$ cat config.mk
export PLATFORM = asap7
export DESIGN_NAME = pixel_stream_arbiter_flat
export DESIGN_NICKNAME = d
export VERILOG_FILES = /design/src/rtl/pixel_stream_arbiter_if.sv /design/src/rtl/pixel_stream_arbiter.sv /design/src/flat_wrapper.sv
export SDC_FILE = /design/constraint.sdc
export NUM_CORES = 1
export LEC_CHECK = 0
export ABC_AREA = 1
export ABC_CLOCK_PERIOD_IN_PS = 510
export CORE_AREA = 1 1 11.2 8.4
export CORNER = TC
export DETAILED_ROUTE_END_ITERATION = 10
export DIE_AREA = 0 0 12.2 9.4
export DONT_BUFFER_PORTS = 1
export PLACE_DENSITY = 0.73
export RECOVER_POWER = 25
export SLEW_MARGIN = 20
export SYNTH_ARGS = -nofsm -noshare
export SYNTH_HDL_FRONTEND = slang
export SYNTH_SLANG_ARGS = --single-unit
$ cat constraint.sdc
# times in ps, capacitances in fF
create_clock -name clk -period 510 [get_ports clk]
set_clock_uncertainty 20 [all_clocks]
set_input_delay 76.5 -clock clk [delete_from_list [all_inputs] [get_ports clk]]
set_output_delay 76.5 -clock clk [all_outputs]
set_load 1 [all_outputs]
$ cat src/rtl/pixel_stream_arbiter_if.sv
// Bundle of the per-stream source, shared-block and result-stream signals of the pixel arbiter.
// The master view belongs to the arbiter; the slave view belongs to its surroundings.
interface pixel_stream_arbiter_if #(
  parameter int NUM_CH = 4
);
  localparam int CW = $clog2(NUM_CH);

  logic [NUM_CH-1:0]   s_valid;
  logic [NUM_CH-1:0]   s_ready;
  logic [8*NUM_CH-1:0] s_data;
  logic [2*NUM_CH-1:0] s_mode;

  logic                dp_valid_in;
  logic                dp_ready_in;
  logic [7:0]          dp_data_in;
  logic [1:0]          dp_mode;
  logic                dp_valid_out;
  logic                dp_ready_out;
  logic [7:0]          dp_data_out;

  logic                m_valid;
  logic                m_ready;
  logic [7:0]          m_data;
  logic [CW-1:0]       m_ch;

  logic                busy;
  logic                err_orphan;

  modport master (
    input  s_valid, s_data, s_mode, dp_ready_in, dp_valid_out, dp_data_out, m_ready,
    output s_ready, dp_valid_in, dp_data_in, dp_mode, dp_ready_out, m_valid, m_data, m_ch,
           busy, err_orphan
  );

  modport slave (
    output s_valid, s_data, s_mode, dp_ready_in, dp_valid_out, dp_data_out, m_ready,
    input  s_ready, dp_valid_in, dp_data_in, dp_mode, dp_ready_out, m_valid, m_data, m_ch,
           busy, err_orphan
  );
endinterface

$ cat src/rtl/pixel_stream_arbiter.sv
// Round-robin sharing of one pixel processing block among NUM_CH streams, with channel tagging of results.
// Define PIX_ARB_BURST_EN to let a channel keep the grant for up to BURST_LEN consecutive pixels.
module pixel_stream_arbiter #(
  parameter int NUM_CH    = 4,
  parameter int TAG_DEPTH = 4,
  parameter int BURST_LEN = 4
) (
  input  logic                  clk,
  input  logic                  rst,
  pixel_stream_arbiter_if.master bus
);
  localparam int CW = $clog2(NUM_CH);
  localparam int AW = $clog2(TAG_DEPTH);
  localparam logic [AW:0] DEPTH = (AW+1)'(TAG_DEPTH);

  if (NUM_CH < 2 || NUM_CH > 8) begin : g_bad_num_ch
    $error("pixel_stream_arbiter: NUM_CH must be 2..8");
  end
  if (TAG_DEPTH < 2 || (TAG_DEPTH & (TAG_DEPTH - 1)) != 0) begin : g_bad_depth
    $error("pixel_stream_arbiter: TAG_DEPTH must be a power of two >= 2");
  end
  if (BURST_LEN < 1) begin : g_bad_burst
    $error("pixel_stream_arbiter: BURST_LEN must be >= 1");
  end

  typedef enum logic {IDLE, ISSUE} state_t;

  state_t        state_q, state_d;
  logic [CW-1:0] last_q, rr_grant, grant, cand;
  logic          rr_found, any_valid, handshake, capture, push, pop, fifo_empty;
  logic [7:0]    sel_data, data_q;
  logic [1:0]    sel_mode, mode_q;
  logic [AW:0]   count_q;
  logic [AW-1:0] wr_ptr_q, rd_ptr_q;
  logic [CW-1:0] tag_mem [TAG_DEPTH];
  logic          err_q;

  assign any_valid  = |bus.s_valid;
  assign handshake  = (state_q == ISSUE) && bus.dp_ready_in;
  assign fifo_empty = (count_q == '0);
  // The registered tag count gates capture; a pop in the same cycle does not free a slot yet.
  assign capture    = !rst && ((state_q == IDLE) || handshake) && any_valid && (count_q < DEPTH);
  assign push       = capture;
  assign pop        = bus.dp_valid_out && bus.dp_ready_out;

  always_comb begin
    rr_found = 1'b0;
    rr_grant = '0;
    cand     = '0;
    for (int k = 1; k <= NUM_CH; k++) begin
      cand = CW'((int'(last_q) + k) % NUM_CH);
      if (!rr_found && bus.s_valid[cand]) begin
        rr_found = 1'b1;
        rr_grant = cand;
      end
    end
  end

`ifdef PIX_ARB_BURST_EN
  localparam int RW = $clog2(BURST_LEN + 1);
  logic [RW-1:0] run_q;
  logic          sticky;

  // A zero run length means no burst is open yet, so reset does not lock onto channel NUM_CH-1.
  assign sticky = (run_q != '0) && (run_q < RW'(BURST_LEN)) && bus.s_valid[last_q];
  assign grant  = sticky ? last_q : rr_grant;

  always_ff @(posedge clk or posedge rst) begin
    if (rst)          run_q <= '0;
    else if (capture) run_q <= sticky ? run_q + 1'b1 : RW'(1);
  end
`else
  assign grant = rr_grant;
`endif

  always_comb begin
    sel_data = '0;
    sel_mode = '0;
    for (int i = 0; i < NUM_CH; i++) begin
      if (grant == CW'(i)) begin
        sel_data = bus.s_data[8*i +: 8];
        sel_mode = bus.s_mode[2*i +: 2];
      end
    end
  end

  always_ff @(posedge clk or posedge rst) begin
    if (rst) state_q <= IDLE;
    else     state_q <= state_d;
  end

  always_comb begin
    state_d = IDLE;
    if (capture)                                    state_d = ISSUE;
    else if (state_q == ISSUE && !bus.dp_ready_in)  state_d = ISSUE;
  end

  always_comb begin
    bus.dp_valid_in = (state_q == ISSUE);
    bus.s_ready     = '0;
    if (capture) bus.s_ready[grant] = 1'b1;
  end

  always_ff @(posedge clk or posedge rst) begin
    if (rst) begin
      data_q <= '0;
      mode_q <= '0;
      last_q <= CW'(NUM_CH - 1);
    end else if (capture) begin
      data_q <= sel_data;
      mode_q <= sel_mode;
      last_q <= grant;
    end
  end

  assign bus.dp_data_in = data_q;
  assign bus.dp_mode    = mode_q;

  always_ff @(posedge clk) begin
    if (push) tag_mem[wr_ptr_q] <= grant;
  end

  always_ff @(posedge clk or posedge rst) begin
    if (rst) begin
      wr_ptr_q <= '0;
      rd_ptr_q <= '0;
      count_q  <= '0;
    end else begin
      if (push) wr_ptr_q <= wr_ptr_q + 1'b1;
      if (pop)  rd_ptr_q <= rd_ptr_q + 1'b1;
      case ({push, pop})
        2'b10:   count_q <= count_q + 1'b1;
        2'b01:   count_q <= count_q - 1'b1;
        default: count_q <= count_q;
      endcase
    end
  end

  // A result with no outstanding tag cannot be labelled, so it is left unaccepted and flagged.
  always_ff @(posedge clk or posedge rst) begin
    if (rst)                                  err_q <= 1'b0;
    else if (bus.dp_valid_out && fifo_empty)  err_q <= 1'b1;
  end

  assign bus.dp_ready_out = bus.m_ready && !fifo_empty;
  assign bus.m_valid      = bus.dp_valid_out && !fifo_empty;
  assign bus.m_data       = bus.dp_data_out;
  assign bus.m_ch         = fifo_empty ? '0 : tag_mem[rd_ptr_q];
  assign bus.busy         = (state_q == ISSUE) || !fifo_empty;
  assign bus.err_orphan   = err_q;
endmodule

$ cat src/flat_wrapper.sv
// flat-port wrapper written by rule: the top's interface ports become plain ports
module pixel_stream_arbiter_flat 
#(
  parameter int NUM_CH    = 4,
  parameter int TAG_DEPTH = 4,
  parameter int BURST_LEN = 4
)
  (clk, rst, bus_s_valid, bus_s_data, bus_s_mode, bus_dp_ready_in, bus_dp_valid_out, bus_dp_data_out, bus_m_ready, bus_s_ready, bus_dp_valid_in, bus_dp_data_in, bus_dp_mode, bus_dp_ready_out, bus_m_valid, bus_m_data, bus_m_ch, bus_busy, bus_err_orphan);
  pixel_stream_arbiter_if #(.NUM_CH(NUM_CH)) bus_i ();
  input  logic clk;
  input  logic rst;
  input wire logic [$bits(bus_i.s_valid)-1:0] bus_s_valid;
  input wire logic [$bits(bus_i.s_data)-1:0] bus_s_data;
  input wire logic [$bits(bus_i.s_mode)-1:0] bus_s_mode;
  input wire logic [$bits(bus_i.dp_ready_in)-1:0] bus_dp_ready_in;
  input wire logic [$bits(bus_i.dp_valid_out)-1:0] bus_dp_valid_out;
  input wire logic [$bits(bus_i.dp_data_out)-1:0] bus_dp_data_out;
  input wire logic [$bits(bus_i.m_ready)-1:0] bus_m_ready;
  output wire logic [$bits(bus_i.s_ready)-1:0] bus_s_ready;
  output wire logic [$bits(bus_i.dp_valid_in)-1:0] bus_dp_valid_in;
  output wire logic [$bits(bus_i.dp_data_in)-1:0] bus_dp_data_in;
  output wire logic [$bits(bus_i.dp_mode)-1:0] bus_dp_mode;
  output wire logic [$bits(bus_i.dp_ready_out)-1:0] bus_dp_ready_out;
  output wire logic [$bits(bus_i.m_valid)-1:0] bus_m_valid;
  output wire logic [$bits(bus_i.m_data)-1:0] bus_m_data;
  output wire logic [$bits(bus_i.m_ch)-1:0] bus_m_ch;
  output wire logic [$bits(bus_i.busy)-1:0] bus_busy;
  output wire logic [$bits(bus_i.err_orphan)-1:0] bus_err_orphan;
  assign bus_i.s_valid = bus_s_valid;
  assign bus_i.s_data = bus_s_data;
  assign bus_i.s_mode = bus_s_mode;
  assign bus_i.dp_ready_in = bus_dp_ready_in;
  assign bus_i.dp_valid_out = bus_dp_valid_out;
  assign bus_i.dp_data_out = bus_dp_data_out;
  assign bus_i.m_ready = bus_m_ready;
  assign bus_s_ready = bus_i.s_ready;
  assign bus_dp_valid_in = bus_i.dp_valid_in;
  assign bus_dp_data_in = bus_i.dp_data_in;
  assign bus_dp_mode = bus_i.dp_mode;
  assign bus_dp_ready_out = bus_i.dp_ready_out;
  assign bus_m_valid = bus_i.m_valid;
  assign bus_m_data = bus_i.m_data;
  assign bus_m_ch = bus_i.m_ch;
  assign bus_busy = bus_i.busy;
  assign bus_err_orphan = bus_i.err_orphan;
  pixel_stream_arbiter #(.NUM_CH(NUM_CH), .TAG_DEPTH(TAG_DEPTH), .BURST_LEN(BURST_LEN)) u_core (.clk(clk), .rst(rst), .bus(bus_i));
endmodule
==> results of run 1 <==
## per-stage QoR
stage                     utilization, %  cells  instance area [um2]  worst slack [ps]
after floorplan                        -    302                 36.3              82.3
after global placement              49.3    344                 36.5              86.6
after detailed placement            49.3    344                 36.5              78.7
after CTS                           50.2    353                 37.1              19.8
after global routing                50.3    353                 37.2              15.3
final                               50.3    353                 37.2              33.7
## final timing paths
check / start / endpoint / slack (ps) / depth (start not counted)
min reg2reg: u_core.count_q[2] / u_core.count_q[2] / 38 / 1
min in group asynchronous: rst / u_core.bus.dp_valid_in / 24 / 2
max reg2reg: u_core.last_q[0] / u_core.bus.dp_data_in[0] / 72 / 12
min: bus_s_data[14] / u_core.bus.dp_data_in[6] / 5 / 2
max: u_core.last_q[0] / bus_s_ready[0] / 34 / 10
max in group asynchronous: rst / u_core.last_q[1] / 392 / 2
## worst max-delay path: stages, from the launching register on
cell                     delay (ps)
DFFASRHQNx1_ASAP7_75t_R          59
BUFx3_ASAP7_75t_R                40
INVx2_ASAP7_75t_R                25
NAND2x1_ASAP7_75t_R              24
AOI21x1_ASAP7_75t_R              17
NOR2x2_ASAP7_75t_R               27
NAND2x1_ASAP7_75t_R              14
NAND2x1_ASAP7_75t_R              17
OAI21x1_ASAP7_75t_R              40
NAND2x1_ASAP7_75t_R              39
NOR2x1_ASAP7_75t_R               19
## layout make-up
class | count | area [um2]
clock inverter | 1 | 0.0729
tie | 21 | 0.919
tap | 54 | 1.57
inverter | 38 | 1.71
clock buffer | 7 | 0.554
multi-input combinational | 194 | 21.3
timing repair buffer | 9 | 0.758
fill | 380 | 36.8
sequential | 29 | 10.3
## state kept, by name, indices dropped and copies added (netlist names)
| register | flops |
|---|---|
| u_core.rd_ptr_q | 2 |
| u_core.wr_ptr_q | 2 |
| u_core.count_q | 3 |
| u_core.bus.dp_valid_in | 1 |
| u_core.tag_mem | 8 |
| u_core.last_q | 2 |
| u_core.bus.dp_data_in | 8 |
| u_core.bus.err_orphan | 1 |
| u_core.bus.dp_mode | 2 |
## repair_timing
action                                 4_1_cts  5_1_grt
endpoints found under the hold margin        1        0
resized for setup                            0        1
setup endpoints to repair                    0        1
hold buffers                                 1        0
## metal layers
layer	vias up	GRT usage (%)	share of wire, %
M5	2	3.72	8.1
M7	-	0	0
M3	157	13.0	41
M2	1197	16.2	38
M6	0	0.0567	0
M4	64	4.10	13
M1	896	-	-
## cell families after synthesis
kind of cell | synth area share, %
buf+inv | 10.7
flops | 29.1
other cells | 0.124
simple gates | 39.2
xor+xnor | 3.25
compound gates | 17.6
## placed cells by master (no fill, tap or decap), drive strengths merged, types with 15 or more instances in the layout
master     instances
BUF               16
DFFASRHQN         21
NOR2              52
INV               39
NAND2             30
AO21              20
AOI21             26
TIEHI             21
AND3              15
NAND3             20
==> key figures, run 1 <==
Yosys
  – Post-synthesis instance total: 282
  – Count of warnings emitted by yosys: 1
  – Sequential area share after synthesis: 29.1%
  – Flops & latches, synth: 29
  – Count of distinct cell types in the synthesized netlist: 29
  – Cell area after technology mapping: 35.4 um2
  – Top cells by area in the synthesized netlist: DFFASRHQNx1_ASAP7_75t_R 22%, NOR2x1_ASAP7_75t_R 12%, NAND3x1_ASAP7_75t_R 9.1%, AOI21x1_ASAP7_75t_R 8.6%, DFFHQNx1_ASAP7_75t_R 6.6%
  – Library cell with the largest summed area after synthesis: DFFASRHQNx1_ASAP7_75t_R
  – Cell with the most instances after synthesis: NOR2x1_ASAP7_75t_R
  – Proportion of synthesized flip-flops having asynchronous set or reset: 72.4%
  – Mean cell area of the mapped netlist: 0.126 um2
  – Ranking of synthesized cells by instance count: 48 x NOR2x1_ASAP7_75t_R, 35 x INVx1_ASAP7_75t_R, 26 x AOI21x1_ASAP7_75t_R, 24 x NAND2x1_ASAP7_75t_R, 21 x DFFASRHQNx1_ASAP7_75t_R
  – Most frequently used flop master after synthesis: DFFASRHQNx1_ASAP7_75t_R
  – Area share of the largest cell type after synthesis: 22.5%

CTS
  – Clock insertion delay at the later pin of the skew report: 51 ps
  – Maximum level of the CTS H-tree: 2
  – Clock tree root buffer cell: BUFx2_ASAP7_75t_R
  – CTS sink cnt: 29
  – Maximum buffer depth of the clock tree: 2
  – Number of buffers created by CTS: 5
  – Post-CTS repair timing setup buffer count: 0
  – TritonCTS clock tree: done
  – Register clock-pin slew on the reported worst setup and hold paths: 32 ps

Route
  – Initial drt markers: 68
  – Routed length per placed instance: 1.88 um
  – DRT Pass-1 Iters: 4
  – Wire length on M3: 275 um
  – Drt drc: 0
  – Length of routed wiring on M2: 249 um
  – Number of nets with antenna violations after routing: 0
  – Vias after detailed routing: 2316
  – M4 routed wirelength: 83 um
  – Via density: 6.56
  – Routed wire length: 664 um

Floorplanning
  – Horiz. Die Dim: 12.2 um
  – Die height: 9.40 um
  – Starting density of the core: 47.8%
  – Core box area: 74.0 um2
  – Number of cell rows: 27
  – Overall die area: 115 um2
  – Number of top-level pins: 86

Timing
  – Number of pins with negative max-slew slack in the final report: 0
  – TNS Setup: 0 ps
  – Worst Tran Pin Value: 116 ps
  – Final setup viols: 0
  – Hold violation count in the final report: 0
  – Crit path time final: 476 ps
  – Setup repair after global routing missed its margin: false
  – Worst-case headroom to the max-slew limit: 63.7%
  – Final hold slack: 4.71 ps
  – Final worst-path cycle share: 93.4%
  – Maximum clock frequency: 2100 MHz

Placement
  – Port buffer count: 0
  – DP HPWL: 538 um
  – Final GP Congestion: 0.567

GRT
  – Wire length of the first global-routing pass: 1080 um
  – Total overflow reported by the global router: 0
  – Pin count of the biggest net entering global routing: 24
  – Global-route total usage across every layer: 7.46%
  – Number of global-route vias before repair: 2198

Critical path
  – Kind of launch point of the worst setup path: flop
  – Critical Setup Path Class: flop to primary output
  – Data arrival time of the critical path: 380 ps
  – Largest fanout of any net on the critical path: 14
  – CP Capture Type: primary output
  – Required time reported for the critical path endpoint: 414 ps

Layout
  – Share of post-route cells with drive strength above 1: 15.4%
  – Number of antenna diodes: 0
  – Synthesis-to-finish area growth: 5.07%
  – Post-layout nets: 355

Worst hold path
  – Path type of the worst min-delay path: primary input to flop

Status
  – Run status: complete, no violations

Run
  – Max capacitance violation total: 0
Power of run 1 is not shown: default switching activity piles up to over one toggle a cycle in this logic, so the estimate is an artifact.
==> inputs of run 2 (changes only) <==
Settings changed: ABC_AREA 1 to default, CELL_PAD_IN_SITES_DETAIL_PLACEMENT from default to 1, CELL_PAD_IN_SITES_GLOBAL_PLACEMENT from default to 1, CORE_AREA 1 1 11.2 8.4 to 1 1 10.9 8.1, DIE_AREA 0 0 12.2 9.4 to 0 0 11.9 9.1, PLACE_DENSITY 0.73 to 0.87.
==> key figures, run 2 <==
Route
  – DRT Pass-1 Iters: 2
  – Routed length per placed instance: 2.19 um
  – Via density: 7.12
  – Wire length on M3: 288 um
  – Initial drt markers: 28
  – Length of routed wiring on M2: 252 um
  – Routed wire length: 659 um
  – M4 routed wirelength: 72 um
  – Vias after detailed routing: 2142
  – Number of nets with antenna violations after routing: 0
  – Drt drc: 0

GRT
  – Global-route total usage across every layer: 7.72%
  – Pin count of the biggest net entering global routing: 26
  – Total overflow reported by the global router: 0
  – Number of global-route vias before repair: 2097
  – Wire length of the first global-routing pass: 1020 um

CTS
  – Maximum level of the CTS H-tree: 2
  – Number of hold-repair buffers added at the cts stage: 0
  – CTS sink cnt: 29
  – Post-CTS Resized: 0
  – TritonCTS clock tree: done
  – Post-CTS repair timing setup buffer count: 0
  – Clock insertion delay at the later pin of the skew report: 51 ps
  – Number of buffers created by CTS: 5
  – Clock tree root buffer cell: BUFx2_ASAP7_75t_R
  – Register clock-pin slew on the reported worst setup and hold paths: 29 ps
  – Maximum buffer depth of the clock tree: 2

Critical path
  – Kind of launch point of the worst setup path: flop
  – Critical Setup Path Class: flop to primary output
  – Logic depth of the worst setup path including buffers: 4
  – Register-to-Register Setup Slack: 205 ps
  – Required time reported for the critical path endpoint: 414 ps
  – Cells along the critical path: OR2x2, AND4x2, AND3x1, AND2x2
  – Data arrival time of the critical path: 301 ps
  – Crit-path slowest cell: AND4x2_ASAP7_75t_R
  – Largest delay share family, worst path: simple AND/OR/NAND/NOR gates
  – Slowest Stage Delay on Critical Path: 79 ps
  – Number of buffers and inverters on the critical path: 0
  – Cells on worst reg2reg path: 5
  – CP Capture Type: primary output
  – Largest fanout of any net on the critical path: 25

Power
  – PwrDens: 13300 nW/um2
  – Static leakage power: 22.6 nW
  – Worst IR drop on VDD: 3.16 mV
  – Tot Pwr: 0.437 mW

Worst hold path
  – Path type of the worst min-delay path: primary input to flop
  – Hold depth: 1

Run
  – Max capacitance violation total: 0

Floorplanning
  – Number of cell rows: 26
  – Core box area: 69.0 um2
  – Overall die area: 108 um2
  – Die height: 9.10 um
  – Horiz. Die Dim: 11.9 um
  – Number of top-level pins: 86
  – Starting density of the core: 45.9%

Yosys
  – Cell area after technology mapping: 31.7 um2
  – Sequential area share after synthesis: 32.5%
  – Area share of the largest cell type after synthesis: 25.1%
  – Synthesized-area fraction occupied by xor and xnor cells: 3.68%
  – Top cells by area in the synthesized netlist: DFFASRHQNx1_ASAP7_75t_R 25%, OA21x2_ASAP7_75t_R 16%, DFFHQNx1_ASAP7_75t_R 7.4%, AND3x1_ASAP7_75t_R 7.2%, OA31x2_ASAP7_75t_R 6.9%
  – Ranking of synthesized cells by instance count: 50 x OA21x2_ASAP7_75t_R, 26 x AND3x1_ASAP7_75t_R, 26 x INVx1_ASAP7_75t_R, 21 x DFFASRHQNx1_ASAP7_75t_R, 16 x NAND2x1_ASAP7_75t_R
  – Count of warnings emitted by yosys: 1
  – Flops & latches, synth: 29
  – Most frequently used flop master after synthesis: DFFASRHQNx1_ASAP7_75t_R
  – Proportion of synthesized flip-flops having asynchronous set or reset: 72.4%
  – Mean cell area of the mapped netlist: 0.130 um2
  – Compound-gate portion of the synthesized area: 29.2%
  – Library cell with the largest summed area after synthesis: DFFASRHQNx1_ASAP7_75t_R
  – Share of synthesized cell area in and, or, nand and nor gates: 24.2%
  – Combinational family with the most area after synthesis: compound AO/OA/AOI/OAI gates
  – Count of distinct cell types in the synthesized netlist: 31
  – Post-synthesis share of cell area spent on full adders, half adders and majority gates: 0%
  – Cell with the most instances after synthesis: OA21x2_ASAP7_75t_R
  – Post-synthesis instance total: 244

Timing
  – Crit path time final: 397 ps
  – Worst-case headroom to the max-slew limit: 55.5%
  – Maximum clock frequency: 2520 MHz
  – Hold violation count in the final report: 0
  – Final worst-path cycle share: 77.9%
  – Setup repair after global routing missed its margin: false
  – Number of pins with negative max-slew slack in the final report: 0
  – TNS Setup: 0 ps
  – Final setup viols: 0
  – Worst Tran Pin Value: 143 ps

Placement
  – Port buffer count: 0
  – DP HPWL: 508 um
  – Final GP Congestion: 0.552

Layout
  – Highest-count cells in the layout ignoring fill and taps: 50 x OA21x2_ASAP7_75t_R, 26 x INVx1_ASAP7_75t_R, 26 x AND3x1_ASAP7_75t_R, 21 x DFFASRHQNx1_ASAP7_75t_R, 21 x TIEHIx1_ASAP7_75t_R
  – Number of antenna diodes: 0
  – Synthesis-to-finish area growth: 3.68%
  – Post-layout nets: 305
  – Most common library cell in the layout ignoring fill and taps: OA21x2_ASAP7_75t_R
  – Share of post-route cells with drive strength above 1: 42.6%

Status
  – Run status: complete, no violations
-- run 2: cell count changes in the layout (fill, tap and decap cells not counted), sizes merged, moves of 14 or more --
cell   change
NOR2      -46
NAND2     -14
AOI21     -24
AO21      -14
OA21      +50
NAND3     -17
-- run 2: metal layers --
metal | vias up | global-route usage, % | share of wire (%)
M3 | 130 | 13.9 | 44
M7 | - | 0 | 0
M2 | 1152 | 16.9 | 38
M1 | 804 | - | -
M6 | 0 | 0.187 | 0.15
M5 | 6 | 3.73 | 6.7
M4 | 50 | 3.31 | 11
-- run 2: final cells by class --
cell class / instances / area [um2]
Tap cell: 52 / 1.52
Inverter: 26 / 1.14
Fill cell: 460 / 36.2
Tie cell: 21 / 0.919
Timing Repair Buffer: 1 / 0.0729
Clock buffer: 8 / 0.802
Multi-Input combinational cell: 164 / 18.1
Sequential cell: 29 / 10.3
-- run 2: worst paths after layout --
kind	start	endpoint
setup / recovery	u_core.bus.dp_valid_in	bus_s_ready[3]
hold / removal	bus_dp_valid_out	u_core.bus.err_orphan
setup reg to reg	u_core.last_q[0]	u_core.bus.dp_mode[1]
hold reg to reg	u_core.tag_mem[1][0]	u_core.tag_mem[1][0]
max in group asynchronous	rst	u_core.last_q[1]
min in group asynchronous	rst	u_core.bus.dp_valid_in
-- run 2: power breakdown --
| part | total, mW | switching [mW] | leakage [nW] | internal, mW |
|---|---|---|---|---|
| combinational | 0.237 | 0.113 | 16.0 | 0.124 |
| sequential | 0.151 | 0.0311 | 5.65 | 0.120 |
| clock | 0.0487 | 0.0235 | 0.921 | 0.0252 |
| total | 0.437 | 0.168 | 22.6 | 0.269 |
-- run 2: metrics by stage --
stage | std cells | hold slack [ps] | worst slack, ps | utilization [%] | cell area (um2)
final | 301 | 6.31 | 113 | 47.6 | 32.8
after global routing | 301 | 2.57 | 99.1 | 47.6 | 32.8
after CTS | 301 | 4.99 | 110 | 47.6 | 32.8
after global placement | 293 | 33.5 | 164 | 46.4 | 32.0
after floorplan | 264 | 31.6 | 111 | - | 32.5
after detailed placement | 293 | 34.1 | 160 | 46.4 | 32.0
-- run 2: cells by family (layout without fill, tap and decap cells) --
kind of cell	Yosys count	after routing
DFF	29	29
and+or+nand+nor	80	80
buffers and inverters	50	35
xor gates and xnor gates	7	7
AOI/OAI and AO/OA	77	77
other	1	21
Power figures use the tool's default switching activity.
==> inputs of run 3 (changes only) <==
Settings changed: ABC_AREA from default to 1, ABC_CLOCK_PERIOD_IN_PS 510 to 410, CORE_AREA 1 1 10.9 8.1 to 1 1 11.4 8.5, DIE_AREA 0 0 11.9 9.1 to 0 0 12.4 9.5.
Clock period 510 ps to 410 ps, I/O delays scaled along.
==> key figures, run 3 (same netlist as run 1, synthesis figures left out) <==
CTS
  – Clock tree root buffer cell: BUFx2_ASAP7_75t_R
  – Clock insertion delay at the later pin of the skew report: 53 ps
  – TritonCTS clock tree: done
  – Number of buffers created by CTS: 5
  – Maximum buffer depth of the clock tree: 2
  – CTS sink cnt: 29
  – Register clock-pin slew on the reported worst setup and hold paths: 35 ps
  – Maximum level of the CTS H-tree: 2

Placement
  – Final GP Congestion: 0.574
  – Post-place setup slack: 9.99 ps
  – DP HPWL: 609 um
  – Port buffer count: 0

Critical path
  – Kind of launch point of the worst setup path: flop
  – Required time reported for the critical path endpoint: 329 ps
  – Data arrival time of the critical path: 339 ps
  – Largest fanout of any net on the critical path: 6
  – CP Capture Type: primary output
  – Critical Setup Path Class: flop to primary output
  – Cells on worst reg2reg path: 13

GRT
  – Number of global-route vias before repair: 2548
  – Pin count of the biggest net entering global routing: 23
  – Total overflow reported by the global router: 0
  – Wire length of the first global-routing pass: 1330 um
  – Global-route total usage across every layer: 9.07%

Layout
  – Synthesis-to-finish area growth: 16.8%
  – Post-layout nets: 385
  – Highest-count cells in the layout ignoring fill and taps: 47 x NOR2x1_ASAP7_75t_R, 34 x INVx1_ASAP7_75t_R, 26 x AOI21x1_ASAP7_75t_R
  – Share of post-route cells with drive strength above 1: 24.9%
  – Number of antenna diodes: 0
  – Most common library cell in the layout ignoring fill and taps: NOR2x1_ASAP7_75t_R
  – Filler cells: 531

Floorplanning
  – Number of top-level pins: 86
  – Core box area: 75.6 um2
  – Die height: 9.50 um
  – Number of cell rows: 27
  – Starting density of the core: 46.8%
  – Horiz. Die Dim: 12.4 um
  – Overall die area: 118 um2

Timing
  – Setup repair after global routing missed its margin: true
  – Hold violation count in the final report: 0
  – Crit path time final: 421 ps
  – Worst Tran Pin Value: 104 ps
  – Final worst-path cycle share: 103%
  – Worst-case headroom to the max-slew limit: 67.4%
  – Number of pins with negative max-slew slack in the final report: 0
  – Final setup viols: 4
  – Setup slack of the critical path after layout: -10.5 ps
  – Maximum clock frequency: 2380 MHz

Route
  – Via density: 6.74
  – Routed wire length: 839 um
  – M4 routed wirelength: 89 um
  – DRT Pass-1 Iters: 3
  – Initial drt markers: 24
  – Routed length per placed instance: 2.19 um
  – Wire length on M3: 395 um
  – Vias after detailed routing: 2581
  – Number of nets with antenna violations after routing: 0
  – Drt drc: 0
  – Length of routed wiring on M2: 313 um

Status
  – Failing checks: setup timing
  – Run status: complete, but fails checks

Worst hold path
  – Hold depth: 3
  – Path type of the worst min-delay path: primary input to flop

Run
  – Max capacitance violation total: 0
[run 3: cell types whose count changed in the layout (fill, tap and decap cells not counted), moves of 8 or more]
cell,change
AOI21x1_ASAP7_75t_R,+24
INVx1_ASAP7_75t_R,+8
BUFx2_ASAP7_75t_R,+13
NAND3x1_ASAP7_75t_R,+16
OR2x2_ASAP7_75t_R,-12
AND3x1_ASAP7_75t_R,-14
NOR2x1_ASAP7_75t_R,+43
OAI21x1_ASAP7_75t_R,+8
BUFx3_ASAP7_75t_R,+17
NAND2x2_ASAP7_75t_R,+9
OA31x2_ASAP7_75t_R,-10
AO21x1_ASAP7_75t_R,+16
OA21x2_ASAP7_75t_R,-50
[run 3: repair_timing]
item,CTS,global route
hold buffers,13,0
pin swaps,10,11
setup buffers,15,1
endpoints found under the hold margin,12,0
gates cloned,1,0
resized for setup,13,6
setup endpoints to repair,4,14
[run 3: area by class of cell]
type                            count  area [um2]  share of cell area (%)
Multi-Input combinational cell    194        21.9                    52.8
Sequential cell                    29        10.3                    24.9
Timing Repair Buffer               39        3.76                    9.09
Inverter                           38        1.75                    4.23
Tap cell                           54        1.57                    3.81
Clock buffer                        8        1.21                    2.93
Tie cell                           21       0.919                    2.22
[run 3: final timing paths]
check                                           endpoint  slack [ps]              start
max in group asynchronous               u_core.last_q[0]         301                rst
worst min register to register         u_core.count_q[2]          39  u_core.count_q[2]
worst min-delay path            u_core.bus.dp_data_in[5]           3     bus_s_data[21]
worst max-delay path                      bus_s_ready[2]         -11   u_core.last_q[0]
min in group asynchronous              u_core.count_q[0]          10                rst
worst max register to register  u_core.bus.dp_data_in[0]          13   u_core.last_q[0]
[run 3: stage by stage]
step                util, %  cells  hold slack, ps  instance area [um2]  TNS, ps
floorplan                 -    302            35.9                 36.3        0
global placement       48.7    346            38.7                 36.8        0
detailed placement     48.7    346            38.9                 36.8        0
CTS                    54.2    383            3.50                 41.0    -24.7
global route           54.7    383            1.36                 41.4    -83.4
finish                 54.7    383            2.92                 41.4    -38.7
[run 3: metal layers]
layer	part of all wire, %	global-route usage [%]	vias up
M7	0	0	-
M6	0	0	0
M5	4.9	2.79	0
M4	11	3.77	56
M3	47	17.6	181
M2	37	20.1	1388
M1	-	-	956
[run 3: critical path, stage by stage, from the launching register on]
cell                     delay [ps]
DFFASRHQNx1_ASAP7_75t_R          77
BUFx6f_ASAP7_75t_R               31
BUFx6f_ASAP7_75t_R               21
NAND2x2_ASAP7_75t_R              12
NAND2x1_ASAP7_75t_R              12
NOR2x1_ASAP7_75t_R               16
NOR2x2_ASAP7_75t_R               20
NAND3x2_ASAP7_75t_R              23
OAI21x1_ASAP7_75t_R              19
BUFx10_ASAP7_75t_R               27
AND3x4_ASAP7_75t_R               25
Power of run 3 is left out for the same reason.
